## src/rtl/or32.sv

```systemverilog
// Bitwise OR slice for the ALU: combinational R = A | B with zero/ones flags,
// plus a registered copy (R_q, zero_q, valid_q) for pipelined consumers.

module or32_bit (
   input  logic a_i,
   input  logic b_i,
   output logic r_o
);
   assign r_o = a_i | b_i;
endmodule

module or32 #(
   parameter int WIDTH = 32
) (
   input  logic             clk,
   input  logic             rst,
   input  logic [WIDTH-1:0] A,
   input  logic [WIDTH-1:0] B,
   input  logic             en,
   output logic [WIDTH-1:0] R,
   output logic             zero,
   output logic             ones,
   output logic [WIDTH-1:0] R_q,
   output logic             zero_q,
   output logic             valid_q
);

   logic [WIDTH-1:0] r_d;
   logic             zero_d;
   logic             valid_d;

   // One gate-level OR cell per bit; no clk/rst anywhere on this path.
   for (genvar i = 0; i < WIDTH; i++) begin : g_bit
      or32_bit u_bit (
         .a_i (A[i]),
         .b_i (B[i]),
         .r_o (R[i])
      );
   end

   assign zero = ~|R;
   assign ones = &R;

   always_comb begin
      r_d     = R_q;
      zero_d  = zero_q;
      valid_d = 1'b0;
      if (en) begin
         r_d     = R;
         zero_d  = zero;
         valid_d = 1'b1;
      end
   end

   // zero_q resets high so it stays consistent with the cleared R_q.
   always_ff @(posedge clk or posedge rst) begin
      if (rst) begin
         R_q     <= '0;
         zero_q  <= 1'b1;
         valid_q <= 1'b0;
      end else begin
         R_q     <= r_d;
         zero_q  <= zero_d;
         valid_q <= valid_d;
      end
   end

endmodule

```

## config.mk

```make
export PLATFORM = ihp-sg13g2
export DESIGN_NAME = or32
export DESIGN_NICKNAME = d
export VERILOG_FILES = /design/src/rtl/or32.sv
export SDC_FILE = /design/constraint.sdc
export NUM_CORES = 1
export LEC_CHECK = 0
export BUFFER_PORTS_ARGS = -buffer_cell sg13g2_buf_4
export CORE_MARGIN = 25
export CORE_UTILIZATION = 44
export DETAILED_ROUTE_END_ITERATION = 8
export HOLD_SLACK_MARGIN = 0.12
export PLACE_DENSITY = 0.86
export SYNTH_ARGS = -nofsm -noshare
export SYNTH_HDL_FRONTEND = slang
export SYNTH_SLANG_ARGS = --single-unit
```

## constraint.sdc

```tcl
create_clock -name clk -period 1.02 [get_ports clk]
set_input_delay 0.102 -clock clk [delete_from_list [all_inputs] [get_ports clk]]
set_output_delay 0.102 -clock clk [all_outputs]
set_load 0.01 [all_outputs]
```

Yosys cells after proc, flatten, opt, wreduce, memory -nomap -nowiden. Cells that the tools add are included.

Memories kept: 0. Output and inout port bits: 68. Memory bits (writable): 0. Bits in latches: 0. ROM bits: 0. Logic and storage cells: 39. Input port bits: 67. Register bits: 34.

Muxes and demuxes: 1. Magnitude comparators: 0. Reductions and logical operators: 3. Divide/modulo/power cells: 0. Multiply operators: 0. Add/sub/neg operators: 0. Bitwise logic cells: 32. Equality and inequality tests: 0. Shift-type cells: 0.

Operators with widths (count): bitwise OR 1 bit (32); AND reduction 32 bit (1); OR reduction 32 bit (1); zero test 1 bit (1); 2-to-1 mux 1 bit (1).

Depth between registers and ports, before layout. Gate-level depths: netlist (run 1).

Word-level depth: 3. Gate-level depth with buffers: 4. Gate-level depth less buffers: 4.

Cells and area by module. Synthesis (run 1) repeated with hierarchy kept, for this count alone.

Cells, all modules: 128. Area, all modules: 2970.2 um^2.

By module, submodules not included: or32 (seq. area each 1665.6 um^2, times used 1, area each 2679.9 um^2, cells an instance 96); or32_bit (seq. area each 0.0 um^2, times used 32, area each 9.1 um^2, cells an instance 1).

Least setup slack after synthesis (run 1). No wires, ideal clock.

Path type: input to register. Start point: input A[28]. End point: register zero_q. Arrival: 671 ps. Setup slack: 220 ps. Cell stages on the path: 4. Required time: 892 ps. Setup time: 128 ps. Buffers on the path: 0. Path through: nor4_2 -> nand4_1 -> nor4_2 -> a21oi_1.

Longest elaborated chain between the ends: 3.

Ends and longest elaborated chain: start: declaration (RTL line 17) `input logic [WIDTH-1:0] A,`; bitwise OR 1 bit (RTL line 9) `assign r_o = a_i | b_i;`; OR reduction 32 bit (RTL line 41) `assign zero = ~|R;`; zero test 1 bit (RTL line 41); net zero (RTL line 21) `output logic zero,`; end signal: assignment (RTL line 63) `zero_q <= zero_d;`; end: declaration (RTL line 24) `output logic zero_q,`.

The timed path passes the listed nets, and every way through them passes these cells. A chain may end at the register's enable or synchronous reset.

Worst setup path in the final report (run 1).
Start point: input A[31]. End point: output zero.

Longest elaborated chain between the ends: 3.

Ends and longest elaborated chain (RTL line): bitwise OR 1 bit (9); OR reduction 32 bit (41); zero test 1 bit (41); end: declaration (21).

No other way between the ends.

==> flow_metrics.tcl, run 1 <==
set metrics [dict create \
    outcome "completed" \
    min_path_cells 3 \
    drv_slew 0 \
    ys_types 8 \
    synth_nets 304 \
    via_per_inst 5.39 \
    finalSetupViolCount 0 \
    grt-ovfl-total 0 \
    drv_fanout 0 \
    crit_arrival_ns 0.87 \
    end_kind "output pin" \
    holdPathEnd "R_q[11]" \
    yosys_warnings 1 \
    placed_cell_area_sq_mm 0.00520 \
    cts_tree "built" \
    drt_wl_total_mm 11.2 \
    htreeDepth 3 \
    taps 0 \
    grt_max_degree 9 \
    worstPathMaxFanout 2 \
    grt_usage_pct 7.99 \
    synth_xor_area_share_pct 0 \
    synth_comb_area_leader "simple AND/OR/NAND/NOR gates" \
    root_buffer "buf_4" \
    n_antenna_cell 0 \
    synth-simple-area-share_pct 27.6 \
    finalNonFillerCells 376 \
    wl_per_cell_um 29.9 \
    drtAntennaViolNets 0 \
    die_h_um 137 \
    initial_utilization_pct 46.5 \
    dp.cells 356 \
    ioPinCount 135 \
    cpPeakStageDelay_ns 0.22 \
    grt_pass1_wl_mm 16.4 \
    ys_ff_latch 34 \
    drive_above_1_share_pct 43.4 \
    holdCritStartpoint "B[11]" \
    r2r_end "R_q[15]" \
    tightestPinTransition_ns 0.223 \
    layout_common_cells "buf_4, nor2_1, inv_1" \
    fillers 327 \
    yosysTopAreaCell "dfrbpq_1" \
    cp_cell_sequence "buf_4 > nor4_1 > nand4_1 > nor4_2 > buf_4" \
    crit_slowest_cell "nand4_1" \
    fin_area_sq_mm 0.00554 \
    drt_iter0_drc 100 \
    clk_latency_ns 0.21 \
    layout.nets 439 \
    syn_avg_cell_area_sq_um 14.2 \
    peakVddDrop_uv 5050 \
    fp.dieArea_sq_mm 0.0189 \
    fin_crit_ns 0.968 \
    mostFrequentLayoutCell "buf_4" \
    synth_area_sq_mm 0.00336 \
    holdWs_ns 0.125 \
    synth.top_cell.area_share_pct 49.6 \
    worstRegToRegCells 2 \
    gp_congestion 0.570 \
    core_sq_mm 0.00722 \
    drc 0 \
    required_ns 0.92 \
    path_common_cell "buf_4" \
    clk_pin_slew_ns 0.04 \
    hpwlAfterDp_mm 9.83 \
    min_period_over_period_pct 94.9 \
    vias 2026 \
    cts.path.max_buffers 2 \
    p_per_area_mw_per_mm2 559 \
    area_growth_pct 65.0 \
    port_buffers 134 \
    worstSetupPathType "in2out" \
    drv_cap 0 \
    leakage_nw 152 \
    firstDrtPassIters 4 \
    timing.rr.start "R_q[15]" \
    synth_compound_area_share_pct 8.91 \
    numClockSinks 34 \
    synth_area_leaders "dfrbpq_1, nor2_1, a21oi_1, buf_1, nor4_2" \
    holdCritPathClass "in2reg" \
    max_freq_mhz 1030 \
    synth_mux_area_share_pct 0 \
    num_rows 22 \
    finalHoldViolCount 0 \
    grt_pass1_vias 2129 \
    ff2ff_setup_slack_ns 0.57 \
    relSlewSlack_pct 91.1 \
    syn_inst 237 \
    clock_skew_ns 0 \
    cp-start-kind "input pin" \
    grt_antenna_before_repair 0 \
    ys_seq_area_share_pct 49.6 \
    cts_buffers 9 \
    die_w_um 137 \
]
[registers in the layout (all words and copies together), names as in the netlist]
| register | cells |
|---|---|
| valid_q | 1 |
| R_q | 32 |
| zero_q | 1 |
[area by class of cell]
type                            count  area [sq um]  share of cell area [%]
Clock buffer                        9           131                    2.36
Clock inverter                      6          32.7                   0.589
Inverter                           34           185                    3.34
Timing Repair Buffer              163          2250                    40.6
Sequential cell                    34          1670                    30.0
Multi-Input combinational cell    130          1280                    23.1
[logic make-up after synthesis]
logic type | after synthesis
simple gates | 97
buf+inv | 73
compound gates | 33
flops | 34
[cell usage after synthesis]
| master | instances |
|---|---|
| nor4_2 | 10 |
| inv_1 | 34 |
| buf_1 | 39 |
| a21oi_1 | 33 |
| dfrbpq_1 | 34 |
| nor4_1 | 15 |
| nand4_1 | 6 |
| nor2_1 | 66 |
[worst max path at each step]
| stage | slack (ns) | startpoint | endpoint | depth (start not counted) |
|---|---|---|---|---|
| after global placement | 0.03 | A[16] | zero | 5 |
| after floorplan | 0.12 | rst | R_q[0] | 1 |
| after detailed placement | 0.02 | A[12] | zero | 5 |
| final | 0.05 | A[31] | zero | 5 |
| after global routing | -0.02 | A[17] | zero | 5 |
| after CTS | 0.01 | A[12] | zero | 5 |
[power breakdown]
| group | switching [mW] | internal [mW] | total [mW] |
|---|---|---|---|
| Combinational | 0.261 | 0.345 | 0.606 |
| Clock | 0.305 | 0.340 | 0.645 |
| Sequential | 0.0349 | 1.81 | 1.85 |
[timing repair]
action                                  in CTS  in global routing
hold buffers                                 3                  1
setup buffers                                0                  1
hold endpoints to repair                     3                  1
endpoints found under the setup margin       0                  1
resized for setup                            0                  9
[worst max-delay path, delay by kind of cell]
| kind | cells | cell delay [ns] |
|---|---|---|
| buffers and inverters | 2 | 0.20 |
| AND/OR/NAND/NOR | 3 | 0.56 |
[routing by layer]
metal | GRT usage, % | wire length [um] | up-vias
Metal5 | 0 | 0 | -
Metal3 | 11.9 | 4590 | 34
Metal2 | 20.8 | 6360 | 932
Metal1 | - | - | 1060
Metal4 | 0.331 | 283 | 0
[through the flow]
step	worst slack [ns]	util [%]	power, mW	TNS [ns]
floorplan	0.121	-	2.03	0
global placement	0.0324	72.0	2.43	0
detailed placement	0.0193	72.0	2.45	0
CTS	0.0138	75.0	3.10	0
global route	-0.0208	76.7	3.23	-0.0208
finish	0.0524	76.7	3.10	0
Power figures use the tool's default switching activity.
==> inputs of run 2 (changes only) <==
Settings changed: CORE_ASPECT_RATIO set to 1.4.
==> flow_metrics.tcl, run 2 (synthesis gave the netlist of run 1 again) <==
set metrics [dict create \
    core_sq_mm 0.00717 \
    vias 1953 \
    drt_wl_total_mm 11.0 \
    finalHoldViolCount 0 \
    route.metal3.wl_mm 4.90 \
    port_buffers 134 \
    min_period_over_period_pct 94.1 \
    max_freq_mhz 1040 \
    top_regs "R_q x32, valid_q x1, zero_q x1" \
    die_w_um 124 \
    drive_above_1_share_pct 44.9 \
    clk_pin_slew_ns 0.04 \
    mostFrequentLayoutCell "buf_4" \
    fillers 325 \
    tightestPinTransition_ns 0.211 \
    htreeDepth 3 \
    drv_fanout 0 \
    ioPinCount 135 \
    end_kind "output pin" \
    worstSetupPathType "in2out" \
    drv_cap 0 \
    outcome "completed" \
    path_common_cell "buf_4" \
    cp-start-kind "input pin" \
    hpwlAfterDp_mm 9.44 \
    clk_latency_ns 0.22 \
    grt_usage_pct 7.84 \
    grt_antenna_before_repair 0 \
    drtAntennaViolNets 0 \
    cts_buffers 9 \
    placed_cell_area_sq_mm 0.00515 \
    grt_pass1_wl_mm 15.7 \
    num_rows 26 \
    root_buffer "buf_4" \
    grt-ovfl-total 0 \
    layout_common_cells "buf_4, nor2_1, inv_1" \
    peakVddDrop_uv 3210 \
    holdCritPathClass "in2reg" \
    via_per_inst 5.28 \
    initial_utilization_pct 46.8 \
    finalSetupViolCount 0 \
    drv_slew 0 \
    firstDrtPassIters 4 \
    grt_max_degree 9 \
    drt_iter0_drc 112 \
    die_h_um 153 \
    fin_area_sq_mm 0.00549 \
    wl_metal4_um 79 \
    clock_skew_ns 0 \
    crit_arrival_ns 0.86 \
    cpPeakStageDelay_ns 0.21 \
    required_ns 0.92 \
    worstPathMaxFanout 2 \
    cts.path.max_buffers 2 \
    fin_crit_ns 0.960 \
    rsz0062_at_grt "no" \
    fp.dieArea_sq_mm 0.0190 \
    final_util_pct 76.6 \
    relSlewSlack_pct 91.6 \
    cts_tree "built" \
    crit_slowest_cell "nand4_1" \
    crit_family "simple AND/OR/NAND/NOR gates" \
    path_buf_inv 2 \
    regMostFlops "R_q" \
    gp_congestion 0.590 \
    n_antenna_cell 0 \
    wl_metal2_mm 6.01 \
    area_growth_pct 63.5 \
    leakage_nw 152 \
    numClockSinks 34 \
    drc 0 \
    regArea_sq_mm 0.00167 \
    wl_per_cell_um 29.7 \
    largest_reg_flops 32 \
    fin_setup_tns_ns 0 \
    p_per_area_mw_per_mm2 567 \
    multi_input_area_sq_mm 0.00129 \
    grt_pass1_vias 2042 \
    layout.nets 433 \
    cp_cell_sequence "buf_4 > nor4_1 > nand4_1 > nor4_2 > buf_4" \
    taps 0 \
]
## run 2: stage by stage
| step | power, mW | setup slack, ns | cells | hold slack, ns |
|---|---|---|---|---|
| global placement | 2.42 | -0.0271 | 348 | 0.287 |
| floorplan | 2.03 | 0.121 | 237 | 0.134 |
| finish | 3.11 | 0.0603 | 370 | 0.135 |
| detailed placement | 2.44 | 0.0116 | 348 | 0.290 |
| CTS | 3.11 | 0.00662 | 367 | 0.120 |
| global route | 3.24 | 0.00306 | 370 | 0.125 |
## run 2: final cells by class
class,instances,area share [%]
Inverter,34,3.37
Sequential cell,34,30.3
Multi-Input combinational cell,130,23.5
Clock buffer,9,2.38
Clock inverter,6,0.595
Timing Repair Buffer,157,39.8
## run 2: routing by layer
layer   vias up  part of all wire [%]  track usage (%)
Metal1     1035                     -                -
Metal2      900                    55             19.7
Metal3       18                    45             12.5
Metal4        0                  0.72                0
Metal5        -                     0                0
## run 2: repair_timing
item                       4_1_cts  5_1_grt
hold buffers                     4        3
setup endpoints to repair        0        2
hold endpoints to repair         6        3
resized for setup                0        6
setup buffers                    0        0
## run 2: power by group
part	switching, mW	internal (mW)	total (mW)
Sequential	0.0345	1.81	1.84
Clock	0.331	0.341	0.672
Combinational	0.260	0.339	0.599
## run 2: worst register-to-register path, stage by stage, from the launching register on
cell      delay, ns
dfrbpq_1       0.19
nor2_1         0.04
a21oi_1        0.08
## run 2: worst paths after layout
kind | startpoint | endpoint | slack [ns] | depth (start not counted)
worst min register to register | R_q[14] | R_q[14] | 0.30 | 2
worst max register to register | R_q[24] | R_q[24] | 0.58 | 2
min in group asynchronous | rst | R_q[8] | 0.21 | 3
worst min-delay path | B[8] | R_q[8] | 0.13 | 3
worst max-delay path | A[18] | zero | 0.06 | 5
max in group asynchronous | rst | R_q[1] | 0.57 | 4
==> inputs of run 3 (changes only) <==
Settings changed: CORE_UTILIZATION 44 to 41, PLACE_DENSITY 0.86 to 0.82.
==> flow_metrics.tcl, run 3 (synthesis gave the netlist of run 1 again) <==
set metrics [dict create \
    cpPeakStageDelay_ns 0.19 \
    fin_setup_tns_ns 0 \
    min_period_over_period_pct 93.2 \
    drive_above_1_share_pct 43.4 \
    ioPinCount 135 \
    grt_pass1_wl_mm 15.5 \
    via_per_inst 5.15 \
    cts_setup_buffers 0 \
    numClockSinks 34 \
    clk_pin_slew_ns 0.04 \
    crit_arrival_ns 0.85 \
    final_util_pct 71.3 \
    drv_slew 0 \
    cp_cell_sequence "buf_4 > nor4_2 > nand4_1 > nor4_2 > buf_4" \
    relSlewSlack_pct 90.2 \
    power.share.clock_pct 21.3 \
    port_buffers 134 \
    worstSetupPathType "in2out" \
    top_regs "R_q x32, valid_q x1, zero_q x1" \
    htreeDepth 3 \
    fillers 370 \
    crit_slowest_cell "nand4_1" \
    grt_usage_pct 7.52 \
    vias 1920 \
    finalSetupViolCount 0 \
    worstPathMaxFanout 2 \
    cts_buffers 9 \
    gp_congestion 0.606 \
    root_buffer "buf_4" \
    regMostFlops "R_q" \
    power.internal_mw 2.49 \
    grt_max_degree 9 \
    p_sw_mw 0.614 \
    n_antenna_cell 0 \
    required_ns 0.92 \
    area_growth_pct 64.4 \
    drt_iter0_drc 105 \
    combPwrFrac_pct 19.3 \
    drc 0 \
    hpwlAfterDp_mm 9.56 \
    fin_crit_ns 0.951 \
    grt-ovfl-total 0 \
    place_ws_ns 0.0359 \
    layout_common_cells "buf_4, nor2_1, inv_1" \
    drv_fanout 0 \
    end_kind "output pin" \
    core_sq_mm 0.00774 \
    cts.path.max_buffers 2 \
    grt_pass1_vias 2020 \
    largest_reg_flops 32 \
    wl_per_cell_um 28.9 \
    cts_tree "built" \
    cp-start-kind "input pin" \
    drt_wl_total_mm 10.8 \
    fp.dieArea_sq_mm 0.0199 \
    swShare_pct 19.8 \
    timing.final.ws_setup_ns 0.0690 \
    mostFrequentLayoutCell "buf_4" \
    clk_latency_ns 0.22 \
    max_freq_mhz 1050 \
    die_w_um 126 \
    holdCritPathClass "in2reg" \
    taps 0 \
    p_per_area_mw_per_mm2 562 \
    clock_skew_ns 0 \
    grt_antenna_before_repair 0 \
    die_h_um 157 \
    regArea_sq_mm 0.00167 \
    firstDrtPassIters 4 \
    outcome "completed" \
    finalHoldViolCount 0 \
    rsz0062_at_grt "yes" \
    drtAntennaViolNets 0 \
    seqPwrFrac_pct 59.4 \
    num_rows 27 \
    initial_utilization_pct 43.4 \
    placed_cell_area_sq_mm 0.00523 \
    tightestPinTransition_ns 0.247 \
    multi_input_area_sq_mm 0.00130 \
    fin_area_sq_mm 0.00552 \
    peakVddDrop_uv 6820 \
    holdWs_ns 0.123 \
    drv_cap 0 \
    leakage_nw 186 \
    layout.nets 436 \
]
-- run 3: cell types whose count changed in the layout (fill, tap and decap cells not counted), sizes merged --
cell	previous run	this run
dlygate4sd3	7	1
buf	159	168
-- run 3: through the flow --
step | power, mW | cells
2_1_floorplan | 2.03 | 237
3_3_place_gp | 2.43 | 357
3_5_place_dp | 2.45 | 357
4_1_cts | 3.11 | 373
5_1_grt | 3.24 | 373
6_report | 3.11 | 373
-- run 3: path summary, 6_finish.rpt --
path | endpoint | slack (ns) | cells after the start | startpoint
max | zero | 0.07 | 5 | A[18]
min in group asynchronous | R_q[9] | 0.22 | 2 | rst
max in group asynchronous | R_q[24] | 0.49 | 3 | rst
max reg2reg | R_q[16] | 0.58 | 2 | R_q[16]
min | R_q[23] | 0.12 | 3 | B[23]
min reg2reg | R_q[25] | 0.30 | 2 | R_q[25]
-- run 3: layout make-up --
| cell class | count | area share [%] |
|---|---|---|
| clock buffers | 9 | 2.37 |
| inverters | 34 | 3.35 |
| multi-input cells | 130 | 23.6 |
| flip-flops and latches | 34 | 30.2 |
| clock inverters | 6 | 0.592 |
| repair buffers | 160 | 40.0 |
-- run 3: routing by layer --
metal / routed length, um / track usage (%) / part of all wire (%)
Metal5: 0 / 0 / 0
Metal4: 62 / 0 / 0.57
Metal3: 4890 / 12.1 / 45
Metal2: 5850 / 18.8 / 54
-- run 3: critical path: cells and delay by family --
family / cells / cell delay, ns
and+or+nand+nor: 3 / 0.54
buffers and inverters: 2 / 0.20
-- run 3: power by group through the flow --
| stage | sequential (mW) | combinational, mW | clock (mW) |
|---|---|---|---|
| CTS | 1.84 | 0.594 | 0.672 |
| finish | 1.84 | 0.600 | 0.661 |
| global placement | 1.86 | 0.577 | 0 |
| floorplan | 1.87 | 0.159 | 0 |
| global route | 1.85 | 0.656 | 0.731 |
| detailed placement | 1.86 | 0.589 | 0 |
-- run 3: what timing repair did --
action | in CTS | in global routing
gates resized for setup | 0 | 9
hold buffers | 1 | 0
hold endpoints to repair | 2 | 0
setup endpoints to repair | 0 | 2
